The PDK used here is IHP SG13G2 with a modified .lib file: the timing, capacitance and power values were changed, while the .lef, .gds and wire RC files are unchanged. All results below are for the modified .lib, and differ from what the original PDK gives.

==> src/rtl/instruction_memory_if.sv <==
// Fetch port between the PC stage and the instruction ROM.
// master drives PC; slave returns the registered word and PC + 4.
interface instruction_memory_if;
  logic [31:0] PC;
  logic [31:0] Instruction;
  logic [31:0] PC_Out;

  modport master (
    output PC,
    input  Instruction,
    input  PC_Out
  );

  modport slave (
    input  PC,
    output Instruction,
    output PC_Out
  );
endinterface

==> src/rtl/instruction_memory.sv <==
// Byte-addressed big-endian instruction ROM with one-cycle fetch.
// Registers the fetched word and the next sequential PC.
module instruction_memory #(
  parameter int MEM_BYTES = 64
) (
  input logic                  clk,
  input logic                  reset,
  instruction_memory_if.slave  bus
);

  localparam int AW = (MEM_BYTES > 1) ? $clog2(MEM_BYTES) : 1;
  localparam logic [32:0] LIMIT = 33'(MEM_BYTES);

  function automatic logic [31:0] image_word(input int unsigned w);
    case (w)
      0:       return 32'h00221820;
      1:       return 32'h00222022;
      2:       return 32'h00222824;
      3:       return 32'h00223025;
      4:       return 32'h0022382A;
      5:       return 32'h00224027;
      6:       return 32'h00644820;
      default: return 32'h00000000;
    endcase
  endfunction

  function automatic logic [7:0] image_byte(input int unsigned i);
    logic [31:0] w;
    w = image_word(i / 4);
    case (i % 4)
      0:       return w[31:24];
      1:       return w[23:16];
      2:       return w[15:8];
      default: return w[7:0];
    endcase
  endfunction

  // Image is constant, so it is present from elaboration and
  // no fetch address (even X/Z) can disturb it.
  logic [7:0] mem [MEM_BYTES];

  for (genvar g = 0; g < MEM_BYTES; g++) begin : g_rom
    assign mem[g] = image_byte(g);
  end

  logic [31:0]   addr;
  logic [AW-1:0] idx;
  logic          in_range;
  logic [31:0]   fetch_word;

  assign addr     = {bus.PC[31:2], 2'b00};
  assign idx      = addr[AW-1:0];
  assign in_range = ({1'b0, addr} + 33'd3) < LIMIT;

  always_comb begin
    fetch_word = 32'h0;
    if (in_range) begin
      fetch_word = {mem[idx],
                    mem[idx + AW'(1)],
                    mem[idx + AW'(2)],
                    mem[idx + AW'(3)]};
    end
  end

  always_ff @(posedge clk) begin
    if (reset) begin
      bus.Instruction <= 32'h0;
      bus.PC_Out      <= 32'h0;
    end else begin
      bus.Instruction <= fetch_word;
      bus.PC_Out      <= bus.PC + 32'd4;
    end
  end

endmodule

==> src/flat_wrapper.sv <==
// flat-port wrapper written by rule: the top's interface ports become plain ports
module instruction_memory_flat 
#(
  parameter int MEM_BYTES = 64
)
  (clk, reset, bus_PC, bus_Instruction, bus_PC_Out);
  instruction_memory_if bus_i ();
  input logic clk;
  input logic reset;
  input wire logic [$bits(bus_i.PC)-1:0] bus_PC;
  output wire logic [$bits(bus_i.Instruction)-1:0] bus_Instruction;
  output wire logic [$bits(bus_i.PC_Out)-1:0] bus_PC_Out;
  assign bus_i.PC = bus_PC;
  assign bus_Instruction = bus_i.Instruction;
  assign bus_PC_Out = bus_i.PC_Out;
  instruction_memory #(.MEM_BYTES(MEM_BYTES)) u_core (.clk(clk), .reset(reset), .bus(bus_i));
endmodule
==> config.mk <==
export PLATFORM = ihp-sg13g2
export DESIGN_NAME = instruction_memory_flat
export DESIGN_NICKNAME = d
export VERILOG_FILES = /design/src/rtl/instruction_memory_if.sv /design/src/rtl/instruction_memory.sv /design/src/flat_wrapper.sv
export SDC_FILE = /design/constraint.sdc
export NUM_CORES = 1
export LEC_CHECK = 0
export BUFFER_PORTS_ARGS = -buffer_cell sg13g2_buf_4
export CORE_MARGIN = 22
export CORE_UTILIZATION = 42
export DETAILED_ROUTE_END_ITERATION = 6
export LIB_FILES = /design/modified/sg13g2_stdcell_typ_1p20V_25C.lib
export PLACE_DENSITY_LB_ADDON = 0.08
export SYNTH_ARGS = -nofsm -noshare
export SYNTH_HDL_FRONTEND = slang
export SYNTH_SLANG_ARGS = --single-unit
==> constraint.sdc <==
create_clock -name clk -period 1.06 [get_ports clk]
set_input_delay 0.212 -clock clk [delete_from_list [all_inputs] [get_ports clk]]
set_output_delay 0.212 -clock clk [all_outputs]
set_load 0.005 [all_outputs]
==> ihp-sg13g2_excerpts/config.mk <==
# Excerpt of ihp-sg13g2/config.mk
# The design's config.mk overrides what is set with ?=.
export DONT_USE_CELLS += \
sg13g2_lgcp_1 \
sg13g2_sighold \
sg13g2_slgcp_1 \
sg13g2_dfrbp_2
export MIN_ROUTING_LAYER    ?= Metal2
export MAX_ROUTING_LAYER    ?= Metal5
==> ihp-sg13g2_excerpts/tech.lef <==
# Excerpt of ihp-sg13g2/lef/sg13g2_tech.lef
LAYER Metal1
  TYPE ROUTING ;
  DIRECTION HORIZONTAL ;
  PITCH 0.42 ;
  WIDTH 0.16 ;
END Metal1
LAYER Metal2
  TYPE ROUTING ;
  DIRECTION VERTICAL ;
  PITCH 0.48 ;
  WIDTH 0.20 ;
END Metal2
LAYER Metal3
  TYPE ROUTING ;
  DIRECTION HORIZONTAL ;
  PITCH 0.42 ;
  WIDTH 0.20 ;
END Metal3
LAYER Metal4
  TYPE ROUTING ;
  DIRECTION VERTICAL ;
  PITCH 0.48 ;
  WIDTH 0.20 ;
END Metal4
LAYER Metal5
  TYPE ROUTING ;
  DIRECTION HORIZONTAL ;
  PITCH 0.42 ;
  WIDTH 0.20 ;
END Metal5
# Excerpt of ihp-sg13g2/lef/sg13g2_stdcell.lef
SITE CoreSite
  CLASS CORE ;
  SIZE 0.48 BY 3.78 ;
END CoreSite
==> ihp-sg13g2_excerpts/setRC.tcl <==
# Excerpt of ihp-sg13g2/setRC.tcl
# kohm/um and pF/um, for estimates until the routed wires are extracted.
set_layer_rc -layer Metal2 -resistance 2.53519E-03 -capacitance 1.69121E-04
set_layer_rc -layer Metal3 -resistance 1.54329E-03 -capacitance 1.82832E-04
set_layer_rc -layer Metal4 -resistance 6.31424E-04 -capacitance 1.66454E-04
set_layer_rc -layer Metal5 -resistance 6.84051E-04 -capacitance 8.57431E-05
set_wire_rc -signal -resistance 2.07259E-03 -capacitance 1.73072E-04
set_wire_rc -clock -resistance 2.48603E-03 -capacitance 1.44812E-04
==> ihp-sg13g2_excerpts/modified/cells.lib <==
/* modified .lib (not the original values) */
/* An excerpt, not the whole library; the values are the modified ones that the flow read. Cells:
   for some kinds of gate, the type with the most total area after synthesis of run 1. It also
   covers part of the worst setup path after synthesis of run 1. Delay tables are given for some
   arcs of that path, cut to the rows and columns near its slews and loads. Further tables are
   examples, with their first few index points only. Everything else is left out. */
/* /design/modified/sg13g2_stdcell_typ_1p20V_25C.lib (modified) */
library (sg13g2_stdcell_typ_1p20V_25C) {
  delay_model : table_lookup;
  capacitive_load_unit (1,pf);
  leakage_power_unit : "1pW";
  time_unit : "1ns";
  voltage_unit : "1V";
  nom_voltage : 1.2;
  power_lut_template (POWER_7x7ds1) {
    variable_1 : input_transition_time;
    variable_2 : total_output_net_capacitance;
  }
  lu_table_template (TIMING_DELAY_7x7ds1) {
    variable_1 : input_net_transition;
    variable_2 : total_output_net_capacitance;
  }
  power_lut_template (passive_POWER_7x1ds1) {
    variable_1 : input_transition_time;
  }
  cell (sg13g2_a21oi_1) {
    area : 9.072;
    cell_leakage_power : 172.86;
    pin (Y) {
      direction : "output";
      function : "!((A1*A2)+B1)";
      max_capacitance : 0.3;
      timing () {
        related_pin : "A1";
        timing_sense : negative_unate;
        timing_type : combinational;
        cell_rise (TIMING_DELAY_7x7ds1) {
          index_1 ("0.0186, 0.0966, 0.174");
          index_2 ("0.001, 0.0234");
          values ( \
            "0.0379973, 0.144749", \
            "0.0588447, 0.171041", \
            "0.0702566, 0.193146" \
          );
        }
      }
    }
    pin (A1) {
      direction : "input";
      capacitance : 0.00280295;
      rise_capacitance : 0.00277691;
      fall_capacitance : 0.00282899;
    }
    pin (A2) {
      direction : "input";
      capacitance : 0.00283603;
      rise_capacitance : 0.00287911;
      fall_capacitance : 0.00279294;
    }
    pin (B1) {
      direction : "input";
      capacitance : 0.00267681;
      rise_capacitance : 0.00274238;
      fall_capacitance : 0.00261124;
    }
  }
  cell (sg13g2_and3_1) {
    area : 12.7008;
    cell_leakage_power : 263.992;
    pin (X) {
      direction : "output";
      function : "(A*B*C)";
      max_capacitance : 0.3;
    }
    pin (A) {
      direction : "input";
      capacitance : 0.00238358;
      rise_capacitance : 0.00237688;
      fall_capacitance : 0.00239026;
    }
    pin (B) {
      direction : "input";
      capacitance : 0.00236355;
      rise_capacitance : 0.00240314;
      fall_capacitance : 0.00232395;
    }
    pin (C) {
      direction : "input";
      capacitance : 0.00237113;
      rise_capacitance : 0.00242201;
      fall_capacitance : 0.00232025;
    }
  }
  cell (sg13g2_and4_1) {
    area : 14.5152;
    pin (X) {
      direction : "output";
      function : "(A*B*C*D)";
      max_capacitance : 0.3;
      timing () {
        related_pin : "C";
        timing_sense : positive_unate;
        timing_type : combinational;
        cell_rise (TIMING_DELAY_7x7ds1) {
          index_1 ("0.0186, 0.0966, 0.174");
          index_2 ("0.001, 0.0234, 0.039");
          values ( \
            "0.132963, 0.214514, 0.258732", \
            "0.160705, 0.242539, 0.287069", \
            "0.18185, 0.264809, 0.309459" \
          );
        }
      }
    }
    pin (A) {
      direction : "input";
      capacitance : 0.00222758;
      rise_capacitance : 0.00221502;
      fall_capacitance : 0.00224015;
    }
    pin (B) {
      direction : "input";
      capacitance : 0.00234604;
      rise_capacitance : 0.00237844;
      fall_capacitance : 0.00231363;
    }
    pin (C) {
      direction : "input";
      capacitance : 0.00234172;
      rise_capacitance : 0.00238287;
      fall_capacitance : 0.00230057;
    }
    pin (D) {
      direction : "input";
      capacitance : 0.0023492;
      rise_capacitance : 0.00239923;
      fall_capacitance : 0.00229916;
    }
  }
  cell (sg13g2_buf_1) {
    area : 7.2576;
    cell_leakage_power : 144.515;
    pin (X) {
      direction : "output";
      function : "A";
      max_capacitance : 0.3;
      internal_power () {
        related_pin : "A";
        rise_power (POWER_7x7ds1) {
          index_1 ("0.0186, 0.0966");
          index_2 ("0.001, 0.0234");
          values ( \
            "0.00554299, 0.00594069", \
            "0.00527976, 0.00560574" \
          );
        }
      }
    }
    pin (A) {
      direction : "input";
      capacitance : 0.00151647;
      rise_capacitance : 0.00153613;
      fall_capacitance : 0.00149681;
    }
  }
  cell (sg13g2_buf_16) {
    area : 45.36;
    pin (X) {
      direction : "output";
      function : "A";
      max_capacitance : 4.8;
      timing () {
        related_pin : "A";
        timing_sense : positive_unate;
        timing_type : combinational;
        cell_fall (TIMING_DELAY_7x7ds1) {
          index_1 ("0.0186, 0.0966, 0.174");
          index_2 ("0.001, 0.3744");
          values ( \
            "0.0612292, 0.125673", \
            "0.0971523, 0.162851", \
            "0.121004, 0.188683" \
          );
        }
      }
    }
    pin (A) {
      direction : "input";
      capacitance : 0.0114234;
      rise_capacitance : 0.011615;
      fall_capacitance : 0.0112319;
    }
  }
  cell (sg13g2_buf_4) {
    area : 14.5152;
    pin (X) {
      direction : "output";
      function : "A";
      max_capacitance : 1.2;
      timing () {
        related_pin : "A";
        timing_sense : positive_unate;
        timing_type : combinational;
        cell_fall (TIMING_DELAY_7x7ds1) {
          index_1 ("0.0186, 0.0966");
          index_2 ("0.001, 0.0936, 0.156");
          values ( \
            "0.0605713, 0.122847, 0.157197", \
            "0.0968497, 0.160103, 0.194606" \
          );
        }
      }
    }
    pin (A) {
      direction : "input";
      capacitance : 0.00248044;
      rise_capacitance : 0.00258566;
      fall_capacitance : 0.00237522;
    }
  }
  cell (sg13g2_buf_8) {
    area : 23.5872;
    pin (X) {
      direction : "output";
      function : "A";
      max_capacitance : 2.4;
      timing () {
        related_pin : "A";
        timing_sense : positive_unate;
        timing_type : combinational;
        cell_rise (TIMING_DELAY_7x7ds1) {
          index_1 ("0.0186, 0.0966");
          index_2 ("0.001, 0.1872");
          values ( \
            "0.0541943, 0.12485", \
            "0.0908681, 0.162664" \
          );
        }
      }
    }
    pin (A) {
      direction : "input";
      capacitance : 0.00573907;
      rise_capacitance : 0.00583493;
      fall_capacitance : 0.00564322;
    }
  }
  cell (sg13g2_dfrbpq_1) {
    area : 48.9888;
    cell_leakage_power : 510.516;
    pin (Q) {
      direction : "output";
      function : "IQ";
      max_capacitance : 0.3;
      timing () {
        related_pin : "CLK";
        timing_sense : non_unate;
        timing_type : rising_edge;
        cell_rise (TIMING_DELAY_7x7ds1) {
          index_1 ("0.0186, 0.0966");
          index_2 ("0.001, 0.0234");
          values ( \
            "0.156312, 0.221556", \
            "0.193883, 0.259702" \
          );
        }
      }
    }
    pin (CLK) {
      direction : "input";
      capacitance : 0.0026035;
      rise_capacitance : 0.00279119;
      fall_capacitance : 0.00238453;
      internal_power () {
        rise_power (passive_POWER_7x1ds1) {
          index_1 ("0.0186, 0.0966");
          values ( \
            "0.0104945, 0.0101275" \
          );
        }
      }
    }
    pin (D) {
      direction : "input";
      capacitance : 0.00133444;
      rise_capacitance : 0.00132496;
      fall_capacitance : 0.00134394;
    }
    pin (RESET_B) {
      direction : "input";
      capacitance : 0.00478146;
      rise_capacitance : 0.00479079;
      fall_capacitance : 0.00477368;
    }
    ff (IQ,IQN) {
      clear : "RESET_B'";
      clocked_on : "CLK";
      next_state : "D";
    }
  }
  cell (sg13g2_inv_1) {
    area : 5.4432;
    cell_leakage_power : 56.0728;
    pin (Y) {
      direction : "output";
      function : "!(A)";
      max_capacitance : 0.3;
      timing () {
        related_pin : "A";
        timing_sense : negative_unate;
        timing_type : combinational;
        cell_rise (TIMING_DELAY_7x7ds1) {
          index_1 ("0.0186, 0.0966, 0.174");
          index_2 ("0.001, 0.0234");
          values ( \
            "0.0154235, 0.0636727", \
            "0.0298751, 0.0955342", \
            "0.0370945, 0.120773" \
          );
        }
      }
    }
    pin (A) {
      direction : "input";
      capacitance : 0.00192119;
      rise_capacitance : 0.00195586;
      fall_capacitance : 0.00188653;
    }
  }
  cell (sg13g2_mux2_1) {
    area : 18.144;
    cell_leakage_power : 448.337;
    pin (X) {
      direction : "output";
      function : "(!S*A0)+(S*A1)";
      max_capacitance : 0.3;
      timing () {
        related_pin : "A0";
        timing_sense : positive_unate;
        timing_type : combinational;
        cell_rise (TIMING_DELAY_7x7ds1) {
          index_1 ("0.0186, 0.0966");
          index_2 ("0.001, 0.0234, 0.039");
          values ( \
            "0.055989, 0.106037, 0.137495", \
            "0.081157, 0.13144, 0.162967" \
          );
        }
      }
    }
    pin (A0) {
      direction : "input";
      capacitance : 0.00183516;
      rise_capacitance : 0.00186319;
      fall_capacitance : 0.00180713;
    }
    pin (A1) {
      direction : "input";
      capacitance : 0.00190384;
      rise_capacitance : 0.00193175;
      fall_capacitance : 0.00187593;
    }
    pin (S) {
      direction : "input";
      capacitance : 0.0033332;
      rise_capacitance : 0.00336375;
      fall_capacitance : 0.00330266;
    }
  }
  cell (sg13g2_nand2_1) {
    area : 7.2576;
    pin (Y) {
      direction : "output";
      function : "!(A*B)";
      max_capacitance : 0.3;
      timing () {
        related_pin : "B";
        timing_sense : negative_unate;
        timing_type : combinational;
        cell_rise (TIMING_DELAY_7x7ds1) {
          index_1 ("0.0186, 0.0966");
          index_2 ("0.001, 0.0234");
          values ( \
            "0.0203889, 0.0694825", \
            "0.0402222, 0.102774" \
          );
        }
      }
    }
    pin (A) {
      direction : "input";
      capacitance : 0.00199129;
      rise_capacitance : 0.00202007;
      fall_capacitance : 0.00196251;
    }
    pin (B) {
      direction : "input";
      capacitance : 0.0020549;
      rise_capacitance : 0.00213626;
      fall_capacitance : 0.00197354;
    }
  }
  cell (sg13g2_nand4_1) {
    area : 10.8864;
    cell_leakage_power : 150.178;
    pin (Y) {
      direction : "output";
      function : "!(A*B*C*D)";
      max_capacitance : 0.3;
      timing () {
        related_pin : "B";
        timing_sense : negative_unate;
        timing_type : combinational;
        cell_fall (TIMING_DELAY_7x7ds1) {
          index_1 ("0.0186, 0.0966, 0.174");
          index_2 ("0.001, 0.0234");
          values ( \
            "0.0548419, 0.191882", \
            "0.0747705, 0.216543", \
            "0.0889627, 0.239928" \
          );
        }
      }
    }
    pin (A) {
      direction : "input";
      capacitance : 0.00198101;
      rise_capacitance : 0.0020027;
      fall_capacitance : 0.00195931;
    }
    pin (B) {
      direction : "input";
      capacitance : 0.00207713;
      rise_capacitance : 0.00214382;
      fall_capacitance : 0.00201045;
    }
    pin (C) {
      direction : "input";
      capacitance : 0.00209006;
      rise_capacitance : 0.00216551;
      fall_capacitance : 0.00201461;
    }
    pin (D) {
      direction : "input";
      capacitance : 0.00206954;
      rise_capacitance : 0.00215368;
      fall_capacitance : 0.00198542;
    }
  }
  cell (sg13g2_nor2_1) {
    area : 7.2576;
    cell_leakage_power : 155.896;
    pin (Y) {
      direction : "output";
      function : "!(A+B)";
      max_capacitance : 0.3;
      timing () {
        related_pin : "A";
        timing_sense : negative_unate;
        timing_type : combinational;
        cell_rise (TIMING_DELAY_7x7ds1) {
          index_1 ("0.0186, 0.0966, 0.174");
          index_2 ("0.001, 0.0234, 0.039");
          values ( \
            "0.0272661, 0.112396, 0.170752", \
            "0.0426469, 0.132626, 0.191179", \
            "0.0510042, 0.150277, 0.209577" \
          );
        }
      }
      internal_power () {
        related_pin : "B";
        rise_power (POWER_7x7ds1) {
          index_1 ("0.0186, 0.0966");
          index_2 ("0.001, 0.0234");
          values ( \
            "0.0021685, 0.0025741", \
            "0.00208752, 0.0023282" \
          );
        }
      }
    }
    pin (A) {
      direction : "input";
      capacitance : 0.00258458;
      rise_capacitance : 0.00256035;
      fall_capacitance : 0.0026088;
    }
    pin (B) {
      direction : "input";
      capacitance : 0.0024812;
      rise_capacitance : 0.00254385;
      fall_capacitance : 0.00241854;
    }
  }
  cell (sg13g2_o21ai_1) {
    area : 9.072;
    cell_leakage_power : 230.485;
    pin (Y) {
      direction : "output";
      function : "!((A1+A2)*B1)";
      max_capacitance : 0.3;
      timing () {
        related_pin : "A1";
        timing_sense : negative_unate;
        timing_type : combinational;
        cell_rise (TIMING_DELAY_7x7ds1) {
          index_1 ("0.0186, 0.0966");
          index_2 ("0.001, 0.0234");
          values ( \
            "0.0594889, 0.199028", \
            "0.08486, 0.227868" \
          );
        }
      }
    }
    pin (A1) {
      direction : "input";
      capacitance : 0.00279839;
      rise_capacitance : 0.00287527;
      fall_capacitance : 0.0027215;
    }
    pin (A2) {
      direction : "input";
      capacitance : 0.0027727;
      rise_capacitance : 0.00292786;
      fall_capacitance : 0.00261754;
    }
    pin (B1) {
      direction : "input";
      capacitance : 0.00266399;
      rise_capacitance : 0.00273868;
      fall_capacitance : 0.0025893;
    }
  }
  cell (sg13g2_or3_1) {
    area : 12.7008;
    cell_leakage_power : 118.265;
    pin (X) {
      direction : "output";
      function : "(A+B+C)";
      max_capacitance : 0.3;
    }
    pin (A) {
      direction : "input";
      capacitance : 0.0022051;
      rise_capacitance : 0.00221409;
      fall_capacitance : 0.00219611;
    }
    pin (B) {
      direction : "input";
      capacitance : 0.00214849;
      rise_capacitance : 0.00217972;
      fall_capacitance : 0.00211725;
    }
    pin (C) {
      direction : "input";
      capacitance : 0.00204262;
      rise_capacitance : 0.00212448;
      fall_capacitance : 0.00196076;
    }
  }
  cell (sg13g2_or4_1) {
    area : 14.5152;
    pin (X) {
      direction : "output";
      function : "(A+B+C+D)";
      max_capacitance : 0.3;
      timing () {
        related_pin : "C";
        timing_sense : positive_unate;
        timing_type : combinational;
        cell_fall (TIMING_DELAY_7x7ds1) {
          index_1 ("0.0186, 0.0966");
          index_2 ("0.001, 0.0234");
          values ( \
            "0.109717, 0.166899", \
            "0.126631, 0.184234" \
          );
        }
      }
    }
    pin (A) {
      direction : "input";
      capacitance : 0.00219967;
      rise_capacitance : 0.00221087;
      fall_capacitance : 0.00218848;
    }
    pin (B) {
      direction : "input";
      capacitance : 0.00212258;
      rise_capacitance : 0.00215241;
      fall_capacitance : 0.00209275;
    }
    pin (C) {
      direction : "input";
      capacitance : 0.00209473;
      rise_capacitance : 0.00213806;
      fall_capacitance : 0.00205141;
    }
    pin (D) {
      direction : "input";
      capacitance : 0.00202495;
      rise_capacitance : 0.00211358;
      fall_capacitance : 0.00193631;
    }
  }
  cell (sg13g2_tiehi) {
    area : 7.2576;
    cell_leakage_power : 65.034;
    pin (L_HI) {
      direction : "output";
      function : "1";
    }
  }
  cell (sg13g2_xor2_1) {
    area : 14.5152;
    cell_leakage_power : 306.796;
    pin (X) {
      direction : "output";
      function : "(A^B)";
      max_capacitance : 0.3;
      timing () {
        related_pin : "A";
        timing_sense : non_unate;
        timing_type : combinational;
        cell_rise (TIMING_DELAY_7x7ds1) {
          index_1 ("0.0186, 0.0966, 0.174");
          index_2 ("0.001, 0.0234, 0.039");
          values ( \
            "0.035823, 0.116307, 0.17143", \
            "0.0532772, 0.136498, 0.1918", \
            "0.0639585, 0.153494, 0.20926" \
          );
        }
      }
    }
    pin (A) {
      direction : "input";
      capacitance : 0.00580272;
      rise_capacitance : 0.00587179;
      fall_capacitance : 0.00573365;
    }
    pin (B) {
      direction : "input";
      capacitance : 0.00518697;
      rise_capacitance : 0.00526894;
      fall_capacitance : 0.00510499;
    }
  }
}
The following results are with the modified .lib, not the original.
Word level (Yosys, flattened, before mapping)
Memories as Yosys holds them, arrays and structs flattened. A register that Yosys moved wholly into a read port is not among the register bits.
Cells that the tools add are included.
Word-level totals
  register bits: 32
  memory bits (read-only): 2048
  bits of input ports: 34
  output and inout bits: 64
  logic and storage cells: 17
  memories: 4
Cells by class
  $add $sub $neg: 5
  $lt $le $gt $ge: 1
  bitwise logic cells: 5
  reductions and logical operators: 1
Memories
  (name not given): words 64, width 8, rd ports 1, clocked after memory_dff 1, write ports 0, line instruction_memory.sv:59  | mem[idx + AW'(1)],
  (name not given): words 64, width 8, rd ports 1, clocked after memory_dff 1, write ports 0, line instruction_memory.sv:60  | mem[idx + AW'(2)],
  (name not given): words 64, width 8, rd ports 1, clocked after memory_dff 1, write ports 0, line instruction_memory.sv:61  | mem[idx + AW'(3)]};
  (name not given): words 64, width 8, rd ports 1, clocked after memory_dff 1, write ports 0, line instruction_memory.sv:58  | fetch_word = {mem[idx],
Operator list (count)
  adder 32 x 2 -> 33 bit (second input constant): 1
  < comparator 33 x 7 -> 1 bit (second input constant): 1
  adder 32 x 3 -> 32 bit (second input constant): 1
  inverter 6 -> 7 bit: 4
  adder 6 x 2 -> 6 bit (second input constant): 2
  adder 6 x 1 -> 6 bit (second input constant): 1
  OR reduction 2 bit: 1
  inverter 1 bit: 1

Logic depth before layout (Yosys ltp)
Gate-level depths: netlist of run 1.
  depth in word-level cells: 4
  gate-level depth with buffers: 8
  mapped depth without buffers: 4

Least setup slack after synthesis of run 1
No wires, ideal clock.
  path kind: input to register
  from: input bus_PC[4]
  to: register u_core.bus.PC_Out[19] (netlist name)
  setup time: 114 ps
  arrival time: 851 ps
  required time: 946 ps
  setup slack: 95 ps
  cell stages on the path: 8
  buffers on the path: 4
  path through: buf_16 -> and4_1 -> buf_8 -> nand4_1 -> buf_4 -> buf_16 -> or4_1 -> nand2_1
On the way
  word-level cells in the longest chain between the ends: 1
RTL lines
  start: declaration: line flat_wrapper.sv:10  | input wire logic [$bits(bus_i.PC)-1:0] bus_PC;
  adder 32 x 3 -> 32 bit: line instruction_memory.sv:71  | bus.PC_Out <= bus.PC + 32'd4;
Every way passes these cells.
A chain may end at the register's enable or synchronous reset.

Worst setup path in the final report of run 1
  from: input bus_PC[18]
  to: register u_core.bus.PC_Out[30] (netlist name)
On the way
  word-level cells in the longest chain between the ends: 1
RTL lines (line)
  adder 32 x 3 -> 32 bit: instruction_memory.sv:71
Every way passes these cells.

Use of the excerpt's cells after synthesis of run 1
Cells by type
  dfrbpq_1: count 43, total area 2106.5 µm²
  buf_1: count 31, total area 225.0 µm²
  nor2_1: count 26, total area 188.7 µm²
  mux2_1: count 9, total area 163.3 µm²
  xor2_1: count 8, total area 116.1 µm²
  a21oi_1: count 12, total area 108.9 µm²
  nand4_1: count 9, total area 98.0 µm²
  buf_16: count 2, total area 90.7 µm²
  o21ai_1: count 9, total area 81.6 µm²
  nand2_1: count 9, total area 65.3 µm²
  and3_1: count 5, total area 63.5 µm²
  or3_1: count 5, total area 63.5 µm²
  buf_8: count 2, total area 47.2 µm²
  and4_1: count 3, total area 43.5 µm²
  or4_1: count 3, total area 43.5 µm²
  inv_1: count 7, total area 38.1 µm²
  buf_4: count 2, total area 29.0 µm²
  tiehi: count 1, total area 7.3 µm²
  types not in the excerpt (12): count 59, total area 584.2 µm²
  all cells: count 245, total area 4164.0 µm²

Worst setup path after synthesis of run 1, arc by arc
No wires, ideal clock.
Launch
  path kind: input to register
  arrival at the input port: 0.2120 ns
Arc by arc
  buf_16: pins A to X, edge in and out rise to rise, input transition 0.0000 ns, fanout 9, load capacitance 0.0241 pF, cell delay 0.0500 ns
  and4_1: pins C to X, edge in and out rise to rise, input transition 0.0186 ns, fanout 1, load capacitance 0.0058 pF, cell delay 0.1506 ns
  buf_8: pins A to X, edge in and out rise to rise, input transition 0.0486 ns, fanout 8, load capacitance 0.0202 pF, cell delay 0.0756 ns
  nand4_1: pins B to Y, edge in and out rise to fall, input transition 0.0242 ns, fanout 1, load capacitance 0.0024 pF, cell delay 0.0647 ns
  buf_4: pins A to X, edge in and out fall to fall, input transition 0.0527 ns, fanout 6, load capacitance 0.0224 pF, cell delay 0.0909 ns
  buf_16: pins A to X, edge in and out fall to fall, input transition 0.0320 ns, fanout 10, load capacitance 0.0262 pF, cell delay 0.0718 ns
  or4_1: pins C to X, edge in and out fall to fall, input transition 0.0207 ns, fanout 1, load capacitance 0.0020 pF, cell delay 0.1127 ns
  nand2_1: pins B to Y, edge in and out fall to rise, input transition 0.0256 ns, fanout 1, load capacitance 0.0013 pF, cell delay 0.0229 ns
End of the path
  arrival time: 0.8512 ns
  required time: 0.9458 ns
  setup slack: 0.0945 ns

The following results are with the modified .lib, not the original.
==> results of run 1 <==
cell type report:
cell class                 count  area, um^2
sequential                    43        2110
fill                         543        4000
tie                           62         450
clock buffer                  14         203
timing repair buffer         110        1370
multi-input combinational    154        1590
inverter                       7        38.1
power by group through the flow:
stage	sequential [uW]	clock, uW	combinational [uW]
detailed placement	2170	0	317
CTS	2150	843	318
finish	2150	813	319
global route	2150	914	357
floorplan	2170	0	141
global placement	2170	0	313
per-layer routing:
metal	share of wire	up-vias
Metal5	0	-
Metal4	0.010	0
Metal3	0.48	24
Metal2	0.51	853
Metal1	-	1081
Yosys cell counts (all sizes together), types with 6 or more instances:
master	instances	area [um^2]
inv	7	38.1
o21ai	9	81.6
nor2b	13	118
nand2	9	65.3
mux2	9	163
nor3	10	90.7
dfrbpq	43	2110
buf	39	410
nor4	13	142
nand3	9	81.6
a21oi	12	109
nand4	9	98.0
nor2	26	189
and3	6	76.2
xor2	8	116
per-stage QoR:
| stage | hold slack, ns | util |
|---|---|---|
| 6_report | 0.126 | 0.590 |
| 5_1_grt | 0.105 | 0.590 |
| 4_1_cts | 0.117 | 0.590 |
| 3_5_place_dp | 0.342 | 0.569 |
| 3_3_place_gp | 0.340 | 0.569 |
| 2_1_floorplan | 0.282 | - |
final timing paths:
path,start,end
hold / removal,bus_PC[1],u_core.bus.PC_Out[1]
setup / recovery,bus_PC[18],u_core.bus.PC_Out[30]
critical path, stage by stage:
cell,delay [ns]
sg13g2_buf_4,0.08
sg13g2_and3_1,0.14
sg13g2_nand4_1,0.12
sg13g2_buf_1,0.15
sg13g2_nor4_1,0.12
sg13g2_mux2_1,0.13
cells by family (layout without fill, tap and decap cells):
logic type | count (synthesis) | after routing | synth area share
XOR/XNOR | 11 | 11 | 0.0383
other | 2 | 62 | 0.00349
flip-flops | 43 | 43 | 0.506
AO/OA/AOI/OAI | 21 | 21 | 0.0458
AND/OR/NAND/NOR | 113 | 113 | 0.260
buffers and inverters | 46 | 131 | 0.108
multiplexers | 9 | 9 | 0.0392
registers in the layout, indices dropped and copies added (netlist names):
name	cells
u_core.bus.PC_Out	32
u_core.bus.Instruction	11
==> metrics.cfg, run 1 <==
[outcome]
status = completed

[cells_and_area]
layout.nets = 421
final_layout_size_suffix_gt1_frac = 0.244
final_cells = 390
layout_common_cells = 92 x sg13g2_buf_4, 43 x sg13g2_dfrbpq_1, 43 x sg13g2_tiehi
area_growth_pct = 38.3
layout.cells.most_common = sg13g2_buf_4
diodes = 0
finish.instance_area_mm2 = 0.00576

[route]
totalWireLength_um = 9120
vias_per_cell = 5.02
routedWlPerCell_um = 23.4
metal4RoutedLength_um = 95
drt_pre_antenna_iters = 4
drt_iter0_drc = 64
route.detailed.drc = 0
route.metal3.wl_um = 4380
wl_metal2_um = 4650
via_count = 1958
drtAntennaViolNets = 0

[sta]
final-setup-viol-count = 0
rsz0062_at_grt = no
number_of_max_fanout_violations_in_the_final_report = 0
final-hold-violation-count = 0
clock_period_minus_final_worst_setup_slack_ns = 0.851
totalNegativeSetupSlack_ns = 0
timing.final.max_slew_violations = 0
achievable-frequency_mhz = 1170
worst_pin_slew_ns = 0.152
slew_headroom = 0.939
least_setup_slack_across_all_paths_after_layout_ns = 0.209
finalCritPeriodShare = 0.803

[floorplanning]
tapcell.inserted = 0
die_area_mm2 = 0.0206
core-area_mm2 = 0.00977
floorplan.initialDensity = 0.426
die_y_um = 144
die_w_um = 144
rows = 26
pin_count = 98

[worst_hold_path]
hold_depth = 2
hold_class = primary input to flip-flop

[grt]
globalRoutemetal3Util = 0.101
grt_remaining_overflow = 0
number_of_global_route_vias_before_repair = 2004
use_metal4 = 0
grt_antenna_before_repair = 0
routing_layer_with_the_top_usage_in_global_route = Metal2
maximum_number_of_pins_on_one_net_before_global_route_repair = 9
grt_usage = 0.0615
global_route.usage.metal2 = 0.151
grt_first_pass_wirelength_um = 13400

[critical_path]
timing.critical_path.arrival_ns = 0.95
worst_ep_required_time_ns = 1.16
critical_path.endpoint_type = flip-flop
timing_worst_setup_path_type = primary input to flip-flop
timing.critical_path.from_type = primary input
maximum_fanout_count_along_the_critical_path = 8

[yosys]
ys_seq_area_frac = 0.506
post_synthesis_cell_area_mm2 = 0.00416
postSynthCellCount = 245
synth_area_per_inst_um2 = 17.0
ys_dominant_reg_cell = sg13g2_dfrbpq_1
ys_types = 30
yosys_register_bits = 43
ys_warn_count = 1

[pwr]
power.clock.fraction = 0.248
comb_power_share = 0.097
sw_frac_of_total = 0.153
power_uw = 3280
ir_drop_uv = 4320
static-leakage-power_uw = 0.332
share_seq_of_total_power = 0.655
p_switching_uw = 503
powerDensity_mw_per_mm2 = 569
cell_internal_pwr_uw = 2780

[cts]
cts_root_buf = sg13g2_buf_4
clkTransAtPathRegs_ns = 0.04
cts_setup_buffers = 0
cts_tree = done
hold_buffers = 0
clock_tree_sinks = 43
cts_made_buffers = 9
ctsResizeCount = 0
htree_num_levels = 3
clock_path_buffers = 2

[placement]
gpl.final_weighted_congestion = 0.538
numPlacedInstances = 376
port_buffers = 78
dpl-instance-area_mm2 = 0.00556
preCtsSetupSlack_ns = -0.0114
dp_hpwl_um = 7720

[job]
cap_viol_max_count = 0

Note: power is estimated with default switching activity, not from simulation.
==> inputs of run 2 (changes only) <==
--- a/config.mk
+++ b/config.mk
@@ -5,6 +5,7 @@
 export SDC_FILE = /design/constraint.sdc
 export NUM_CORES = 1
 export LEC_CHECK = 0
+export ABC_AREA = 1
 export BUFFER_PORTS_ARGS = -buffer_cell sg13g2_buf_4
 export CORE_MARGIN = 22
 export CORE_UTILIZATION = 42
==> constraint.sdc (replaced) <==
create_clock -name clk -period 0.8 [get_ports clk]
set_input_delay 0.16 -clock clk [delete_from_list [all_inputs] [get_ports clk]]
set_output_delay 0.16 -clock clk [all_outputs]
set_load 0.005 [all_outputs]
The following results are with the modified .lib, not the original.
==> run 2 against run 1 <==
The run now ends with negative setup slack unresolved. Worst setup slack lost 0.22 ns. Clock-buffer cell count is the same. Global-route usage grew 0.18 points.
==> metrics.cfg, run 2 <==
[outcome]
status = complete, but fails checks
violations = negative setup slack

[floorplanning]
die_area_mm2 = 0.0189  ; -8.3%
core-area_mm2 = 0.00845  ; -13%
pin_count = 98  ; unchanged
floorplan.initialDensity = 0.435  ; +0.00829
die_w_um = 138  ; -4.2%
die_y_um = 138  ; -4.2%
rows = 24  ; -7.7%
tapcell.inserted = 0  ; unchanged

[pwr]
power_uw = 4320  ; +32%
ir_drop_uv = 25700  ; +500%
powerDensity_mw_per_mm2 = 758  ; +33%
static-leakage-power_uw = 0.249  ; -25%

[yosys]
synth_common_cells = 47 x sg13g2_nor2_1, 43 x sg13g2_dfrbpq_1, 29 x sg13g2_inv_1, 28 x sg13g2_nor3_1, 24 x sg13g2_buf_1
postSynthCellCount = 234  ; -4.5%
yosys_register_bits = 43  ; unchanged
ys_dominant_reg_cell = sg13g2_dfrbpq_1
post_synthesis_cell_area_mm2 = 0.00367  ; -12%
synth_area_per_inst_um2 = 15.7  ; -7.7%
yosys.area.top_type = sg13g2_dfrbpq_1
post-synth-top-count-cell = sg13g2_nor2_1
ys_seq_area_frac = 0.574  ; +0.0677
post-synth-top-area-fraction = 0.574  ; +0.0677
ys_warn_count = 1  ; unchanged
ys_types = 21  ; -30%
synth_top_cells_by_area = sg13g2_dfrbpq_1 57%, sg13g2_nor2_1 9.3%, sg13g2_nor3_1 6.9%

[sta]
rsz0062_at_grt = yes
worst_pin_slew_ns = 0.143  ; -0.00891 ns
finalCritPeriodShare = 1.01
final-setup-viol-count = 1  ; +1
clock_period_minus_final_worst_setup_slack_ns = 0.811
achievable-frequency_mhz = 1230
final-hold-violation-count = 0  ; unchanged
number_of_max_fanout_violations_in_the_final_report = 0  ; unchanged
slew_headroom = 0.943  ; +0.00355
timing.final.max_slew_violations = 0  ; unchanged
least_setup_slack_across_all_paths_after_layout_ns = -0.0112  ; -0.220 ns

[critical_path]
worst_ep_required_time_ns = 0.90  ; -0.26 ns
timing.critical_path.from_type = primary input
critical_path.endpoint_type = flip-flop
timing.critical_path.arrival_ns = 0.91  ; -0.04 ns
timing_worst_setup_path_type = primary input to flip-flop
maximum_fanout_count_along_the_critical_path = 5  ; -3

[route]
drt_iter0_drc = 43  ; -33%
route.detailed.drc = 0  ; unchanged
routedWlPerCell_um = 20.3  ; -13%
totalWireLength_um = 8460  ; -7.3%
via_count = 1894  ; -3.3%
drtAntennaViolNets = 0  ; unchanged
drt_pre_antenna_iters = 4  ; unchanged
vias_per_cell = 4.54  ; -9.5%

[grt]
grt_remaining_overflow = 0  ; unchanged
number_of_global_route_vias_before_repair = 1976  ; -1.4%
maximum_number_of_pins_on_one_net_before_global_route_repair = 9  ; unchanged
grt_first_pass_wirelength_um = 13000  ; -2.6%
grt_antenna_before_repair = 0  ; unchanged
grt_usage = 0.0634  ; +0.00183

[cells_and_area]
diodes = 0  ; unchanged
final_layout_size_suffix_gt1_frac = 0.271  ; +0.0274
area_growth_pct = 55.2
top_register = u_core.bus.PC_Out
layout.cells.most_common = sg13g2_buf_4
finish.instance_area_mm2 = 0.00570  ; -1.0%
fin_util = 0.675  ; +0.0849
layout.filler_cells = 431  ; -21%
layout.nets = 448  ; +6.4%
final_cells = 417  ; +6.9%
largest_register_ff_count = 32  ; unchanged
layout_common_cells = 90 x sg13g2_buf_4, 51 x sg13g2_buf_1, 46 x sg13g2_nor2_1
largest_registers = u_core.bus.PC_Out x32, u_core.bus.Instruction x11

[placement]
dpl-instance-area_mm2 = 0.00542  ; -2.4%
gpl.final_weighted_congestion = 0.548  ; +1.9%
dp_hpwl_um = 7090  ; -8.2%
port_buffers = 78  ; unchanged
numPlacedInstances = 401  ; +6.6%

[cts]
clock_path_buffers = 2  ; unchanged
htree_num_levels = 3  ; unchanged
cts_tree = done
cts_made_buffers = 9  ; unchanged
clock_tree_sinks = 43  ; unchanged
cts_root_buf = sg13g2_buf_4
clkTransAtPathRegs_ns = 0.04  ; about the same
hold_buffers = 0  ; unchanged

[worst_hold_path]
worst_hold_path.endpoint = u_core.bus.PC_Out[1]
hold_depth = 2  ; unchanged
holdCritStartpoint = bus_PC[1]
hold_class = primary input to flip-flop

[job]
cap_viol_max_count = 0  ; unchanged

[run 2: cell count changes in the layout (fill, tap and decap cells not counted), sizes merged, moves of 6 or more]
cell	change
a21oi	-7
and3	-6
buf	+24
inv	+22
mux2	-9
nand2	+10
nand3	-6
nor2	+24
nor3	+22
o21ai	-7
xor2	-8
[run 2: area by class of cell]
class | instances | area (um^2) | share of cell area
clock buffers | 14 | 203 | 0.0356
inverters | 29 | 161 | 0.0283
multi-input cells | 135 | 1190 | 0.209
flip-flops and latches | 43 | 2110 | 0.370
tie cells | 62 | 450 | 0.0789
repair buffers | 134 | 1590 | 0.278
[run 2: critical path, stage by stage]
cell,delay (ns)
sg13g2_buf_16,0.05
sg13g2_nand2_2,0.04
sg13g2_nor3_2,0.06
sg13g2_nand4_1,0.11
sg13g2_nor3_2,0.08
sg13g2_nand4_1,0.06
sg13g2_buf_2,0.11
sg13g2_nor2_2,0.06
sg13g2_nand3_1,0.08
sg13g2_nand2b_2,0.03
sg13g2_nor2b_2,0.06
[run 2: power by group]
part           internal (uW)  total (uW)  switching [uW]
logic                    232         405             173
clock network            618        1070             457
registers               2830        2840            10.9
[run 2: worst max path at each step]
stage                                 end       from
floorplan           u_core.bus.PC_Out[31]  bus_PC[2]
global placement    u_core.bus.PC_Out[31]  bus_PC[8]
detailed placement  u_core.bus.PC_Out[31]  bus_PC[8]
CTS                 u_core.bus.PC_Out[31]  bus_PC[8]
global route        u_core.bus.PC_Out[31]  bus_PC[3]
finish              u_core.bus.PC_Out[31]  bus_PC[3]
[run 2: cells by family (layout without fill, tap and decap cells)]
kind of cell,count (synthesis),in the layout,synth area share
AO/OA/AOI/OAI,7,7,0.0173
buffers and inverters,54,177,0.103
flip-flops,43,43,0.574
other,2,62,0.00395
AND/OR/NAND/NOR,128,128,0.302
[run 2: metal layers]
metal   vias up  track usage  routed length [um]
Metal2      808        0.160                4560
Metal5        -            0                   0
Metal4        0            0                  90
Metal3       20        0.101                3810
Metal1     1066            -                   -
[run 2: metrics by stage]
step	hold WS, ns	worst slack (ns)	TNS (ns)
after floorplan	0.230	-0.190	-1.54
after global placement	0.289	-0.186	-2.79
after detailed placement	0.289	-0.216	-3.06
after CTS	0.0657	0.00522	0
after global routing	0.0505	-0.0762	-0.327
final	0.0768	-0.0112	-0.0112
[run 2: what timing repair did]
item,CTS,global route
endpoints found under the setup margin,0,12
setup buffers,0,3
resized for setup,0,9
hold endpoints to repair,0,0
==> inputs of run 3 (changes only) <==
--- a/config.mk
+++ b/config.mk
@@ -6,10 +6,10 @@
 export NUM_CORES = 1
 export LEC_CHECK = 0
 export ABC_AREA = 1
-export BUFFER_PORTS_ARGS = -buffer_cell sg13g2_buf_4
 export CORE_MARGIN = 22
 export CORE_UTILIZATION = 42
 export DETAILED_ROUTE_END_ITERATION = 6
+export DONT_BUFFER_PORTS = 1
 export LIB_FILES = /design/modified/sg13g2_stdcell_typ_1p20V_25C.lib
 export PLACE_DENSITY_LB_ADDON = 0.08
 export SYNTH_ARGS = -nofsm -noshare
The following results are with the modified .lib, not the original.
==> run 3 against run 2 <==
The run now ends clean. Via count fell by 19%. Combinational power fell by 57%. Power decreased by 5.2%. Core utilization decreased by 15 points. Non-clock buffer count is 100 lower. Design area shrank 23%.
==> metrics.cfg, run 3 (same netlist as run 2, synthesis figures left out) <==
[cts]
clock_tree_sinks = 43  ; unchanged
htree_num_levels = 3  ; unchanged
ctsResizeCount = 0  ; unchanged
cts_tree = done
cts_root_buf = sg13g2_buf_4
clkTransAtPathRegs_ns = 0.04  ; about the same
clock_path_buffers = 2  ; unchanged
cts_made_buffers = 9  ; unchanged
hold_buffers = 4  ; +4
cts_setup_buffers = 0  ; unchanged

[pwr]
power_uw = 4100  ; -5.2%
p_switching_uw = 572  ; -11%
static-leakage-power_uw = 0.305  ; +23%
ir_drop_uv = 5980  ; -77%
cell_internal_pwr_uw = 3530  ; -4.2%
comb_power_share = 0.042  ; -0.052
sw_frac_of_total = 0.140  ; -0.00877
powerDensity_mw_per_mm2 = 929  ; +23%
share_seq_of_total_power = 0.698  ; +0.040
power.clock.fraction = 0.259  ; +0.010

[sta]
rsz0062_at_grt = no
slew_headroom = 0.945  ; +0.00178
finalCritPeriodShare = 0.960  ; -0.0540
final-setup-viol-count = 0  ; -1
worst_pin_slew_ns = 0.138  ; -0.00445 ns
timing.final.max_slew_violations = 0  ; unchanged
least_setup_slack_across_all_paths_after_layout_ns = 0.0320  ; +0.0432 ns
clock_period_minus_final_worst_setup_slack_ns = 0.768  ; -0.0432 ns
totalNegativeSetupSlack_ns = 0  ; +0.0112 ns
number_of_max_fanout_violations_in_the_final_report = 0  ; unchanged
final-hold-violation-count = 0  ; unchanged
achievable-frequency_mhz = 1300  ; +5.6%

[critical_path]
timing.critical_path.from_type = primary input
timing_worst_setup_path_type = primary input to flip-flop
timing.critical_path.arrival_ns = 0.85  ; -0.06 ns
worst_ep_required_time_ns = 0.89  ; about the same
maximum_fanout_count_along_the_critical_path = 8  ; +3
critical_path.endpoint_type = flip-flop

[grt]
grt_antenna_before_repair = 0  ; unchanged
grt_remaining_overflow = 0  ; unchanged
grt_usage = 0.0571  ; -0.00621
number_of_global_route_vias_before_repair = 1666  ; -16%
grt_first_pass_wirelength_um = 11400  ; -13%
maximum_number_of_pins_on_one_net_before_global_route_repair = 18  ; +9

[placement]
numPlacedInstances = 291  ; -27%
port_buffers = 0  ; -100%
preCtsSetupSlack_ns = -0.142  ; +0.0747 ns
dp_hpwl_um = 6070  ; -14%
gpl.final_weighted_congestion = 0.549  ; +0.22%

[cells_and_area]
seqCellArea_mm2 = 0.00211  ; unchanged
layout.nets = 348  ; -22%
final_cells = 317  ; -24%
final_layout_size_suffix_gt1_frac = 0.0789  ; -0.192
largest_register_ff_count = 32  ; unchanged
fin_util = 0.522  ; -0.152
top_register = u_core.bus.PC_Out
multi_input_comb_area_mm2 = 0.00117  ; -1.5%
largest_registers = u_core.bus.PC_Out x32, u_core.bus.Instruction x11
diodes = 0  ; unchanged
layout_common_cells = 47 x sg13g2_nor2_1, 43 x sg13g2_dfrbpq_1, 43 x sg13g2_tiehi
layout.cells.most_common = sg13g2_nor2_1
area_growth_pct = 20.2
layout.filler_cells = 499  ; +16%

[route]
route.detailed.drc = 0  ; unchanged
vias_per_cell = 4.85  ; +6.8%
wl_metal2_um = 3760  ; -17%
via_count = 1537  ; -19%
routedWlPerCell_um = 23.8  ; +17%
drt_iter0_drc = 75  ; +74%
drt_pre_antenna_iters = 4  ; unchanged
route.metal3.wl_um = 3720  ; -2.4%
metal4RoutedLength_um = 62  ; -31%
drtAntennaViolNets = 0  ; unchanged
totalWireLength_um = 7540  ; -11%

[floorplanning]
die_y_um = 138  ; unchanged
pin_count = 98  ; unchanged
floorplan.initialDensity = 0.435  ; unchanged
die_area_mm2 = 0.0189  ; unchanged
core-area_mm2 = 0.00845  ; unchanged
rows = 24  ; unchanged
tapcell.inserted = 0  ; unchanged
die_w_um = 138  ; unchanged

[worst_hold_path]
hold_class = primary input to flip-flop
worst_hold_path.endpoint = u_core.bus.Instruction[0]
hold_depth = 2  ; unchanged
holdCritStartpoint = bus_PC[2]

[outcome]
status = completed

[job]
cap_viol_max_count = 0  ; unchanged

==> run 3: cell type report <==
class	count	share of cell area
multi-input combinational	135	0.266
sequential	43	0.477
timing repair buffer	34	0.0728
clock buffer	14	0.0461
tie	62	0.102
inverter	29	0.0358
==> run 3: metal layers <==
| metal | vias to the layer above | global-route usage | share of wire |
|---|---|---|---|
| Metal5 | - | 0 | 0 |
| Metal4 | 0 | 0 | 0.0082 |
| Metal3 | 9 | 0.0970 | 0.49 |
| Metal2 | 670 | 0.136 | 0.50 |
| Metal1 | 858 | - | - |
==> run 3: worst max-delay path, cell delays in order <==
cell and delay, ns:
sg13g2_dlygate4sd3_1 0.35, sg13g2_buf_1 0.11, sg13g2_buf_1 0.15, sg13g2_nor3_1 0.08
==> run 3: how the worst max path moves through the flow <==
| stage | end | start | slack, ns | cells after the start |
|---|---|---|---|---|
| 5_1_grt | u_core.bus.PC_Out[31] | bus_PC[8] | 0.008 | 10 |
| 2_1_floorplan | u_core.bus.PC_Out[31] | bus_PC[2] | -0.19 | 10 |
| 3_3_place_gp | u_core.bus.PC_Out[31] | bus_PC[8] | -0.14 | 10 |
| 4_1_cts | u_core.bus.PC_Out[29] | reset | 0.07 | 2 |
| 6_report | u_core.bus.PC_Out[9] | reset | 0.03 | 4 |
| 3_5_place_dp | u_core.bus.PC_Out[31] | bus_PC[8] | -0.14 | 10 |
==> run 3: power groups by stage <==
stage	registers, uW	clock network (uW)	logic, uW
global route	2870	1210	203
finish	2860	1060	174
global placement	2900	0	127
detailed placement	2900	0	128
floorplan	2880	0	147
CTS	2870	1110	152
==> run 3: metrics by stage <==
step	hold WS, ns	instance area [um^2]
CTS	0.00573	4320
detailed placement	0.212	4050
global placement	0.211	4050
finish	0.0242	4410
floorplan	0.230	4110
global route	0.000434	4410
